===== src/rtl/hazard_unit_pkg.sv =====
// Shared types for the pipeline hazard/sequencing controller.
package hazard_unit_pkg;

    typedef logic [4:0] regbits_t;

    typedef enum logic [1:0] {
        RUN,
        MEMWAIT,
        HALTED
    } hz_state_t;

    // Per-cycle pipeline control; first member is the MSB.
    typedef struct packed {
        logic pc_en;
        logic if_id_en;
        logic id_ex_en;
        logic ex_mem_en;
        logic mem_wb_en;
        logic if_id_flush;
        logic id_ex_flush;
        logic ex_mem_flush;
    } hz_ctrl_t;

    localparam hz_ctrl_t CTRL_NONE    = hz_ctrl_t'(8'b0000_0000);
    localparam hz_ctrl_t CTRL_ADV     = hz_ctrl_t'(8'b1111_1000);
    localparam hz_ctrl_t CTRL_REDIR   = hz_ctrl_t'(8'b1111_1111);
    // PC and IF/ID hold, a bubble goes into EX, the load moves on to MEM.
    localparam hz_ctrl_t CTRL_LOADUSE = hz_ctrl_t'(8'b0001_1010);
    // Fetch not back yet: hold PC, push a bubble into ID, drain the rest.
    localparam hz_ctrl_t CTRL_NOFETCH = hz_ctrl_t'(8'b0111_1100);
    // Let the halt instruction retire, freeze everything else.
    localparam hz_ctrl_t CTRL_HALT    = hz_ctrl_t'(8'b0000_1000);

    function automatic logic is_dwait(logic dren, logic dwen, logic dhit);
        return (dren | dwen) & ~dhit;
    endfunction

endpackage


===== src/rtl/hazard_unit_if.sv =====
// Hazard unit signal bundle: hu is the block side, tb the driving side.
interface hazard_unit_if #(
    parameter int CNT_W = 32
);
    import hazard_unit_pkg::*;

    logic             ihit;
    logic             dhit;
    regbits_t         id_rs;
    regbits_t         id_rt;
    logic             id_uses_rt;
    logic             ex_dREN;
    regbits_t         ex_dest;
    logic             mem_dREN;
    logic             mem_dWEN;
    logic             mem_redirect;
    logic             mem_halt;

    logic             pc_en;
    logic             if_id_en;
    logic             id_ex_en;
    logic             ex_mem_en;
    logic             mem_wb_en;
    logic             if_id_flush;
    logic             id_ex_flush;
    logic             ex_mem_flush;
    logic             halt;
    logic             mem_timeout;
    logic [CNT_W-1:0] stall_cycles;
    logic [CNT_W-1:0] flush_count;

    modport hu (
        input  ihit, dhit, id_rs, id_rt, id_uses_rt, ex_dREN, ex_dest,
               mem_dREN, mem_dWEN, mem_redirect, mem_halt,
        output pc_en, if_id_en, id_ex_en, ex_mem_en, mem_wb_en,
               if_id_flush, id_ex_flush, ex_mem_flush,
               halt, mem_timeout, stall_cycles, flush_count
    );

    modport tb (
        output ihit, dhit, id_rs, id_rt, id_uses_rt, ex_dREN, ex_dest,
               mem_dREN, mem_dWEN, mem_redirect, mem_halt,
        input  pc_en, if_id_en, id_ex_en, ex_mem_en, mem_wb_en,
               if_id_flush, id_ex_flush, ex_mem_flush,
               halt, mem_timeout, stall_cycles, flush_count
    );

endinterface


===== src/rtl/hazard_unit_loaduse_detect.sv =====
// Load-use detector: a load in EX whose destination is a source of the
// instruction in ID cannot be forwarded in time. $0 never creates a hazard.
module hazard_unit_loaduse_detect
    import hazard_unit_pkg::*;
(
    input  logic     ex_dREN,
    input  regbits_t ex_dest,
    input  regbits_t id_rs,
    input  regbits_t id_rt,
    input  logic     id_uses_rt,
    output logic     loaduse
);

    assign loaduse = ex_dREN && (ex_dest != '0) &&
                     ((ex_dest == id_rs) || (id_uses_rt && (ex_dest == id_rt)));

endmodule


===== src/rtl/hazard_unit.sv =====
// Pipeline sequencing controller: per-cycle advance/hold/flush for the PC and
// the four pipeline latches, plus stall/flush counters and a D-cache watchdog.
module hazard_unit
    import hazard_unit_pkg::*;
#(
    parameter int CNT_W       = 32,
    parameter int MEM_TIMEOUT = 1024
) (
    input  logic     CLK,
    input  logic     nRST,
    hazard_unit_if.hu hif
);

    localparam int WT_W = $clog2(MEM_TIMEOUT + 1);

    hz_state_t        state, state_n;
    hz_ctrl_t         run_ctrl, ctrl;
    logic             loaduse, dwait;
    logic             run_sel, wait_inc, wait_clr, stall_inc, flush_inc;
    logic [WT_W-1:0]  wait_q;
    logic             timeout_q;
    logic [CNT_W-1:0] stall_q, flush_q;

    hazard_unit_loaduse_detect u_loaduse (
        .ex_dREN    (hif.ex_dREN),
        .ex_dest    (hif.ex_dest),
        .id_rs      (hif.id_rs),
        .id_rt      (hif.id_rt),
        .id_uses_rt (hif.id_uses_rt),
        .loaduse    (loaduse)
    );

    assign dwait = is_dwait(hif.mem_dREN, hif.mem_dWEN, hif.dhit);

    // Normal-flow priority once memory is not blocking: redirect, load-use, fetch miss.
    always_comb begin
        run_ctrl = CTRL_ADV;
        if (hif.mem_redirect)
            run_ctrl = CTRL_REDIR;
        else if (loaduse)
            run_ctrl = CTRL_LOADUSE;
        else if (!hif.ihit)
            run_ctrl = CTRL_NOFETCH;
    end

    // Next state and zero-latency pipeline controls; halt beats a memory wait.
    always_comb begin
        state_n  = state;
        ctrl     = CTRL_NONE;
        run_sel  = 1'b0;
        wait_inc = 1'b0;
        wait_clr = 1'b0;
        case (state)
            RUN: begin
                if (hif.mem_halt) begin
                    ctrl    = CTRL_HALT;
                    state_n = HALTED;
                end else if (dwait) begin
                    wait_inc = 1'b1;
                    state_n  = MEMWAIT;
                end else begin
                    run_sel = 1'b1;
                end
            end
            MEMWAIT: begin
                if (!hif.dhit) begin
                    wait_inc = 1'b1;
                end else begin
                    wait_clr = 1'b1;
                    if (hif.mem_halt) begin
                        ctrl    = CTRL_HALT;
                        state_n = HALTED;
                    end else begin
                        run_sel = 1'b1;
                        state_n = RUN;
                    end
                end
            end
            HALTED:  state_n = HALTED;
            default: state_n = RUN;
        endcase
        if (run_sel)
            ctrl = run_ctrl;
        // Nothing may move while reset is held.
        if (!nRST)
            ctrl = CTRL_NONE;
    end

    assign stall_inc = ~ctrl.pc_en & (state != HALTED);
    assign flush_inc = run_sel & hif.mem_redirect;

    // State register.
    always_ff @(posedge CLK or negedge nRST) begin
        if (!nRST)
            state <= RUN;
        else
            state <= state_n;
    end

    // Watchdog: count consecutive D-cache wait cycles, flag sticky once the limit is hit.
    always_ff @(posedge CLK or negedge nRST) begin
        if (!nRST) begin
            wait_q    <= '0;
            timeout_q <= 1'b0;
        end else begin
            if (wait_clr)
                wait_q <= '0;
            else if (wait_inc && (wait_q != WT_W'(MEM_TIMEOUT)))
                wait_q <= wait_q + 1'b1;
            if (wait_inc && (wait_q == WT_W'(MEM_TIMEOUT - 1)))
                timeout_q <= 1'b1;
        end
    end

    // Saturating performance counters.
    always_ff @(posedge CLK or negedge nRST) begin
        if (!nRST) begin
            stall_q <= '0;
            flush_q <= '0;
        end else begin
            if (stall_inc && (stall_q != '1))
                stall_q <= stall_q + 1'b1;
            if (flush_inc && (flush_q != '1))
                flush_q <= flush_q + 1'b1;
        end
    end

    assign hif.pc_en        = ctrl.pc_en;
    assign hif.if_id_en     = ctrl.if_id_en;
    assign hif.id_ex_en     = ctrl.id_ex_en;
    assign hif.ex_mem_en    = ctrl.ex_mem_en;
    assign hif.mem_wb_en    = ctrl.mem_wb_en;
    assign hif.if_id_flush  = ctrl.if_id_flush;
    assign hif.id_ex_flush  = ctrl.id_ex_flush;
    assign hif.ex_mem_flush = ctrl.ex_mem_flush;
    assign hif.halt         = (state == HALTED);
    assign hif.mem_timeout  = timeout_q;
    assign hif.stall_cycles = stall_q;
    assign hif.flush_count  = flush_q;

endmodule


===== src/flat_wrapper.sv =====
// flat-port wrapper written by rule: the top's interface ports become plain ports
module hazard_unit_flat import hazard_unit_pkg::*;
#(
    parameter int CNT_W       = 32,
    parameter int MEM_TIMEOUT = 1024
)
  (CLK, nRST, hif_ihit, hif_dhit, hif_id_rs, hif_id_rt, hif_id_uses_rt, hif_ex_dREN, hif_ex_dest, hif_mem_dREN, hif_mem_dWEN, hif_mem_redirect, hif_mem_halt, hif_pc_en, hif_if_id_en, hif_id_ex_en, hif_ex_mem_en, hif_mem_wb_en, hif_if_id_flush, hif_id_ex_flush, hif_ex_mem_flush, hif_halt, hif_mem_timeout, hif_stall_cycles, hif_flush_count);
  hazard_unit_if #(.CNT_W(CNT_W)) hif_i ();
  input  logic CLK;
  input  logic nRST;
  input wire logic [$bits(hif_i.ihit)-1:0] hif_ihit;
  input wire logic [$bits(hif_i.dhit)-1:0] hif_dhit;
  input wire logic [$bits(hif_i.id_rs)-1:0] hif_id_rs;
  input wire logic [$bits(hif_i.id_rt)-1:0] hif_id_rt;
  input wire logic [$bits(hif_i.id_uses_rt)-1:0] hif_id_uses_rt;
  input wire logic [$bits(hif_i.ex_dREN)-1:0] hif_ex_dREN;
  input wire logic [$bits(hif_i.ex_dest)-1:0] hif_ex_dest;
  input wire logic [$bits(hif_i.mem_dREN)-1:0] hif_mem_dREN;
  input wire logic [$bits(hif_i.mem_dWEN)-1:0] hif_mem_dWEN;
  input wire logic [$bits(hif_i.mem_redirect)-1:0] hif_mem_redirect;
  input wire logic [$bits(hif_i.mem_halt)-1:0] hif_mem_halt;
  output wire logic [$bits(hif_i.pc_en)-1:0] hif_pc_en;
  output wire logic [$bits(hif_i.if_id_en)-1:0] hif_if_id_en;
  output wire logic [$bits(hif_i.id_ex_en)-1:0] hif_id_ex_en;
  output wire logic [$bits(hif_i.ex_mem_en)-1:0] hif_ex_mem_en;
  output wire logic [$bits(hif_i.mem_wb_en)-1:0] hif_mem_wb_en;
  output wire logic [$bits(hif_i.if_id_flush)-1:0] hif_if_id_flush;
  output wire logic [$bits(hif_i.id_ex_flush)-1:0] hif_id_ex_flush;
  output wire logic [$bits(hif_i.ex_mem_flush)-1:0] hif_ex_mem_flush;
  output wire logic [$bits(hif_i.halt)-1:0] hif_halt;
  output wire logic [$bits(hif_i.mem_timeout)-1:0] hif_mem_timeout;
  output wire logic [$bits(hif_i.stall_cycles)-1:0] hif_stall_cycles;
  output wire logic [$bits(hif_i.flush_count)-1:0] hif_flush_count;
  assign hif_i.ihit = hif_ihit;
  assign hif_i.dhit = hif_dhit;
  assign hif_i.id_rs = hif_id_rs;
  assign hif_i.id_rt = hif_id_rt;
  assign hif_i.id_uses_rt = hif_id_uses_rt;
  assign hif_i.ex_dREN = hif_ex_dREN;
  assign hif_i.ex_dest = hif_ex_dest;
  assign hif_i.mem_dREN = hif_mem_dREN;
  assign hif_i.mem_dWEN = hif_mem_dWEN;
  assign hif_i.mem_redirect = hif_mem_redirect;
  assign hif_i.mem_halt = hif_mem_halt;
  assign hif_pc_en = hif_i.pc_en;
  assign hif_if_id_en = hif_i.if_id_en;
  assign hif_id_ex_en = hif_i.id_ex_en;
  assign hif_ex_mem_en = hif_i.ex_mem_en;
  assign hif_mem_wb_en = hif_i.mem_wb_en;
  assign hif_if_id_flush = hif_i.if_id_flush;
  assign hif_id_ex_flush = hif_i.id_ex_flush;
  assign hif_ex_mem_flush = hif_i.ex_mem_flush;
  assign hif_halt = hif_i.halt;
  assign hif_mem_timeout = hif_i.mem_timeout;
  assign hif_stall_cycles = hif_i.stall_cycles;
  assign hif_flush_count = hif_i.flush_count;
  hazard_unit #(.CNT_W(CNT_W), .MEM_TIMEOUT(MEM_TIMEOUT)) u_core (.CLK(CLK), .nRST(nRST), .hif(hif_i));
endmodule

===== config.mk =====
export PLATFORM = asap7
export DESIGN_NAME = hazard_unit_flat
export DESIGN_NICKNAME = d
export VERILOG_FILES = /design/src/rtl/hazard_unit_pkg.sv /design/src/rtl/hazard_unit_if.sv /design/src/rtl/hazard_unit_loaduse_detect.sv /design/src/rtl/hazard_unit.sv /design/src/flat_wrapper.sv
export SDC_FILE = /design/constraint.sdc
export NUM_CORES = 1
export LEC_CHECK = 0
export ABC_AREA = 1
export BUFFER_PORTS_ARGS = -buffer_cell BUFx3_ASAP7_75t_R
export CORE_MARGIN = 1
export CORE_UTILIZATION = 45
export CORNER = TC
export DETAILED_ROUTE_END_ITERATION = 8
export PLACE_DENSITY = 0.67
export SYNTH_ARGS = -nofsm -noshare
export SYNTH_HDL_FRONTEND = slang
export SYNTH_HIERARCHICAL = 1
export SYNTH_MINIMUM_KEEP_SIZE = 0
export SYNTH_SLANG_ARGS = --single-unit

===== constraint.sdc =====
# times in ps, capacitances in fF
create_clock -name CLK -period 510 [get_ports CLK]
set_input_delay 51 -clock CLK [delete_from_list [all_inputs] [get_ports CLK]]
set_output_delay 51 -clock CLK [all_outputs]
set_load 0.5 [all_outputs]

==> results of run 1 <==
==> final cells by class <==
class                           instances  area share (%)
Multi-Input combinational cell        446            48.7
Sequential cell                        78            29.7
Timing Repair Buffer                  101            8.92
Inverter                              106            4.78
Tie cell                               78            3.42
Tap cell                              100            2.92
Clock buffer                           13            1.42
Clock inverter                          3           0.219
==> flip-flops by register name (all words and copies together) (netlist names) <==
name and cells:
u_core/hif.stall_cycles 32, u_core/state 2, u_core/wait_q 11, u_core/hif.flush_count 32, u_core/hif.mem_timeout 1
==> where the power goes <==
group	switching [mW]	internal (mW)	leakage, nW
Combinational	0.0864	0.0769	74.7
Sequential	0.0384	0.174	13.8
Clock	0.0653	0.0510	1.92
Total	0.190	0.302	90.4
==> cells by family after synthesis <==
family / after synthesis / share of synthesized area [%]
AOI/OAI and AO/OA: 127 / 16.0
xor gates and xnor gates: 64 / 12.2
buffers and inverters: 123 / 7.57
DFF: 78 / 35.0
other: 1 / 0.0517
and+or+nand+nor: 255 / 29.2
==> path summary, 6_finish.rpt <==
path | startpoint | end | cells after the start
min | nRST | u_core/hif.stall_cycles[23] | 2
min in group CLK | hif_dhit | u_core/wait_q[9] | 4
max reg2reg | u_core/state[0] | u_core/hif.flush_count[7] | 9
min reg2reg | u_core/hif.mem_timeout | u_core/hif.mem_timeout | 1
max | u_core/state[0] | hif_if_id_flush | 8
max in group asynchronous | nRST | u_core/hif.stall_cycles[2] | 2
==> per-layer routing <==
metal	routed length, um	global-route usage, %	vias up	part of all wire [%]
M1	-	-	2275	-
M2	656	19.4	3289	40
M3	804	16.4	279	49
M4	135	2.95	48	8.3
M5	39	2.18	0	2.4
M6	0	0	0	0
M7	0	0	-	0
==> cells in the final DEF (no fill, tap or decap), drive strengths merged <==
cell	synthesis	final
OR4	2	2
XOR2	62	62
AO21	41	41
XNOR2	2	2
DFFASRHQN	78	78
AND2	22	22
OR2	2	2
AOI21	22	22
BUF	17	114
INV	106	109
OA21	5	5
NOR3	6	6
AND4	6	6
AND3	18	18
OAI21	58	58
NAND2	70	70
NOR2	108	108
OA211	1	1
OR3	7	7
TIEHI	1	78
NAND3	14	14
==> through the flow <==
| stage | hold WS (ps) | power, mW |
|---|---|---|
| after CTS | 22.2 | 0.495 |
| final | 24.5 | 0.492 |
| after detailed placement | 56.9 | 0.381 |
| after floorplan | 29.8 | 0.341 |
| after global routing | 24.1 | 0.510 |
| after global placement | 56.3 | 0.378 |
==> flow_metrics.tcl, run 1 <==
set metrics [dict create \
    end_kind "output pin" \
    slew_violations 0 \
    r2r_slack_ps 128 \
    drv_cap 0 \
    gr-total-overflow 0 \
    num_rows 50 \
    ant_nets 0 \
    clock_latency_ps 65 \
    hold_viol 0 \
    grt_pass1_wl_um 2710 \
    clockBufferDepth 2 \
    final_cells 925 \
    finClkSkew_ps 5.63 \
    syn_inst 648 \
    hpwl_um 1240 \
    netlist_top_cells_area "DFFASRHQNx1, XOR2x2, NOR2x1, OAI21x1, NAND2x1" \
    crit_family "compound AO/OA/AOI/OAI gates" \
    ctsResizeCount 0 \
    fin_nets 845 \
    synthArstFlopShare_pct 100 \
    routed_wl_um 1640 \
    critPathArrivalTime_ps 344 \
    ys_seq_elements 78 \
    rsz0062_at_grt "false" \
    pin_count 99 \
    root_buffer "BUFx4" \
    register_area_sq_um 29.6 \
    post-route-util_pct 54.1 \
    drt_pass1_iterations 4 \
    worstMarginPinSlew_ps 191 \
    synth_area_sq_um 84.5 \
    synthToLayoutAreaGrowth_pct 18.0 \
    slew-limit-headroom_pct 40.3 \
    fmax_ghz 2.53 \
    place_ws_ps 132 \
    cts_max_level 3 \
    avgRoutedWirePerCell_um 1.77 \
    synthTopCellsByCount "NOR2x1, INVx1, DFFASRHQNx1" \
    slowest_stage "DFFASRHQNx1" \
    critical-path-max-stage-delay_ps 82 \
    grt_pass1_vias 5667 \
    setup_tns_ps 0 \
    cts_setup_buffers 0 \
    post-synth-top-count-cell "NOR2x1" \
    crit_fanout 7 \
    placed_area_sq_um 98.1 \
    clkTransAtPathRegs_ps 25 \
    min_period_ps 395 \
    status "finished clean" \
    yosysTopAreaCellShare_pct 35.0 \
    cts_tree "done" \
    numCtsBuffers 9 \
    hold_path.class "input pin to async pin" \
    critical_path_class "flop to output pin" \
    die_y_um 15.7 \
    initial_core_util_pct 45.8 \
    required_ps 459 \
    startpoint_type "flop" \
    n_fill_cell 1015 \
    critPathBufInv 2 \
    dieArea_sq_um 247 \
    grt_usage_pct 8.37 \
    fin_crit_sh_pct 77.4 \
    syn-mean-instance-area_sq_um 0.130 \
    synth.distinct_cells 32 \
    die_x_um 15.7 \
    crit_chain "INVx3 -> NAND3x2 -> NOR2x1 -> OAI21x1 -> NOR2x1 -> AO21x1 -> OA21x2 -> BUFx3" \
    drive_gt1_share_pct 27.4 \
    setup_viol 0 \
    numPortBuffers 98 \
    diodes 0 \
    holdBufCountCts 0 \
    coreArea_sq_um 184 \
    grt_max_degree 79 \
    drt_iter0_markers 137 \
    ir_drop_mv 1.77 \
    cts.sinks 78 \
    power_density_nw_per_um2 4930 \
    dp.cells 909 \
    ys.flop_type "DFFASRHQNx1" \
    yosys.area.top_type "DFFASRHQNx1" \
    seq_area_frac_synth_pct 35.0 \
    yosys_warnings 34 \
    leakagePower_nw 90.4 \
    setup_slack_ps 115 \
    num_vias 5891 \
    globalplace.congestion 0.551 \
    multi_input_area_sq_um 48.5 \
    fin_area_sq_um 99.7 \
    drc 0 \
    via_per_inst 6.37 \
    crit_top_cell "NOR2x1" \
]
(Power assumes the default switching activity.)
==> run 2: changes to the inputs <==
- ABC_AREA: 1 -> 0
- PLACE_DENSITY: 0.67 -> 0.69
- clock period: 510 -> 405 ps (I/O delays scaled with it)
==> run 2 against run 1 <==
  * Design area down 22%
  * Routed wire length down 26%
  * Count of clock-buffer cells in the layout down 1
  * Final cell count down 25%
  * Critical path type is now flop to flop
  * Sequential cell count unchanged
  * Non-clock buffer count up 8
  * Worst setup slack worse by 79 ps
  * Via count down 24%
  * Clock skew down 1.7 ps
  * Combinational power down 45%
  * Die area down 24%
==> flow_metrics.tcl, run 2 <==
set metrics [dict create \
    slowest_stage "DFFASRHQNx1" \
    ctsResizeCount 0 \
    slew-limit-headroom_pct 35.7 \
    drt_iter0_markers 82 \
    synthTopCellsByCount "DFFASRHQNx1, INVx1, XNOR2x2" \
    synth.distinct_cells 28 \
    gr-total-overflow 0 \
    num_rows 43 \
    synth_area_sq_um 62.0 \
    grt_pass1_vias 4221 \
    power_density_nw_per_um2 5620 \
    pin_count 99 \
    dieArea_sq_um 189 \
    status "finished clean" \
    setup_slack_ps 36.8 \
    ys.flop_type "DFFASRHQNx1" \
    seq_area_frac_synth_pct 47.7 \
    cts_tree "done" \
    hold_viol 0 \
    fmax_ghz 2.72 \
    wl_m3_um 612 \
    netlist_top_cells_area "DFFASRHQNx1, XNOR2x2, INVx1, OR4x1, OR3x1" \
    critical_path_class "flop to flop" \
    rsz0062_at_grt "false" \
    fin_crit_sh_pct 90.9 \
    grt_usage_pct 8.07 \
    syn-mean-instance-area_sq_um 0.149 \
    diodes 0 \
    clkTransAtPathRegs_ps 24 \
    numCtsBuffers 9 \
    ant_nets 0 \
    worstMarginPinSlew_ps 206 \
    via_per_inst 6.44 \
    grt_pass1_wl_um 1990 \
    synthArstFlopShare_pct 100 \
    final_common_cell "BUFx3" \
    startpoint_type "flop" \
    cts_setup_buffers 0 \
    yosys.area.top_type "DFFASRHQNx1" \
    dp.cells 674 \
    root_buffer "BUFx4" \
    whs_ps 14.3 \
    critPathBufInv 0 \
    fin_nets 627 \
    leakagePower_nw 67.1 \
    die_x_um 13.7 \
    min_period_ps 368 \
    crit_fanout 7 \
    drt_pass1_iterations 3 \
    n_fill_cell 734 \
    drive_gt1_share_pct 36.0 \
    routed_wl_um 1220 \
    critPathArrivalTime_ps 413 \
    hpwl_um 949 \
    place_ws_ps 2.22 \
    num_vias 4457 \
    wl_m2_um 459 \
    setup_viol 0 \
    synthToLayoutAreaGrowth_pct 25.8 \
    final_cells 692 \
    r2r_slack_ps 37 \
    initial_core_util_pct 45.8 \
    drc 0 \
    end_kind "flop" \
    clockBufferDepth 2 \
    die_y_um 13.7 \
    layout_common_cells "BUFx3, DFFASRHQNx1, TIEHIx1" \
    setup_tns_ps 0 \
    required_ps 450 \
    coreArea_sq_um 135 \
    yosysTopAreaCellShare_pct 47.7 \
    post-synth-top-count-cell "DFFASRHQNx1" \
    wl_m4_um 97 \
    crit_chain "OR5x1 -> OR3x1 -> OR5x1 -> OR4x1 -> OR4x1 -> AOI21x1" \
    numPortBuffers 98 \
    avgRoutedWirePerCell_um 1.76 \
    critical-path-max-stage-delay_ps 74 \
    crit_family "simple AND/OR/NAND/NOR gates" \
    clock_latency_ps 64 \
    finClkSkew_ps 3.97 \
    hold_path.class "input pin to async pin" \
    ys_seq_elements 78 \
    syn_inst 416 \
    cts.sinks 78 \
    cts_max_level 3 \
    drv_cap 0 \
    grt_max_degree 69 \
    yosys_warnings 34 \
    ir_drop_mv 2.63 \
    slew_violations 0 \
    globalplace.congestion 0.536 \
]
==> run 2: changes by cell type after synthesis, moves of 14 or more <==
| cell | before | now |
|---|---|---|
| OAI21x1 | 58 | 13 |
| XNOR2x2 | 2 | 42 |
| OR5x1 | 0 | 14 |
| OR2x2 | 1 | 15 |
| XOR2x2 | 61 | 2 |
| OR4x1 | 2 | 30 |
| AO21x1 | 41 | 6 |
| NOR2x1 | 105 | 17 |
| INVx1 | 101 | 76 |
| NAND2x1 | 64 | 5 |
| OR3x1 | 7 | 24 |
==> run 2: kinds of logic (layout without fill, tap and decap cells) <==
| logic type | Yosys count | in the layout | share of synthesized area, % |
|---|---|---|---|
| AO/OA/AOI/OAI | 49 | 49 | 8.78 |
| XOR/XNOR | 49 | 49 | 12.8 |
| buffers and inverters | 87 | 200 | 6.89 |
| flip-flops | 78 | 78 | 47.7 |
| other | 1 | 78 | 0.0706 |
| AND/OR/NAND/NOR | 152 | 152 | 23.7 |
==> run 2: metal layers <==
layer	share of wire (%)	GRT usage [%]
M7	0	0
M6	0	0
M5	3.9	3.24
M4	8.0	2.71
M3	50	16.2
M2	38	17.6
==> run 2: per-stage QoR <==
| stage | power [mW] | utilization [%] | cell area, sq um |
|---|---|---|---|
| finish | 0.438 | 57.6 | 78.0 |
| global route | 0.455 | 57.6 | 78.0 |
| CTS | 0.442 | 57.6 | 78.0 |
| detailed placement | 0.303 | 56.2 | 76.2 |
| global placement | 0.301 | 56.2 | 76.2 |
| floorplan | 0.266 | - | 65.3 |
==> run 2: area by class of cell <==
class | instances | area [sq um] | area share [%]
flip-flops and latches | 78 | 29.6 | 37.9
multi-input cells | 250 | 28.1 | 36.0
repair buffers | 109 | 9.49 | 12.2
tie cells | 78 | 3.41 | 4.38
inverters | 76 | 3.32 | 4.26
well taps | 86 | 2.51 | 3.22
clock buffers | 12 | 1.37 | 1.76
clock inverters | 3 | 0.219 | 0.280
==> run 2: worst paths after layout <==
path | to | start | cells past startpoint
max | u_core/hif.flush_count[27] | u_core/hif.flush_count[2] | 6
min | u_core/wait_q[4] | nRST | 3
max reg2reg | u_core/hif.flush_count[27] | u_core/hif.flush_count[2] | 6
min reg2reg | u_core/hif.mem_timeout | u_core/hif.mem_timeout | 1
max in group asynchronous | u_core/hif.stall_cycles[1] | nRST | 3
min in group CLK | u_core/state[1] | hif_dhit | 3
==> run 2: power breakdown <==
| group | switching [mW] | internal [mW] | total (mW) |
|---|---|---|---|
| clock | 0.0762 | 0.0638 | 0.140 |
| combinational | 0.0396 | 0.0494 | 0.0890 |
| sequential | 0.0166 | 0.192 | 0.209 |
==> run 2: worst register-to-register path, stage by stage, from the launching register on <==
cell	delay (ps)
DFFASRHQNx1	74
OR5x1	55
OR3x1	36
OR5x1	61
OR4x1	64
OR4x1	48
AOI21x1	13
==> run 2: repair_timing <==
item                                    CTS  global route
hold endpoints to repair                 11             0
hold buffers                              3             0
endpoints found under the setup margin    0             0
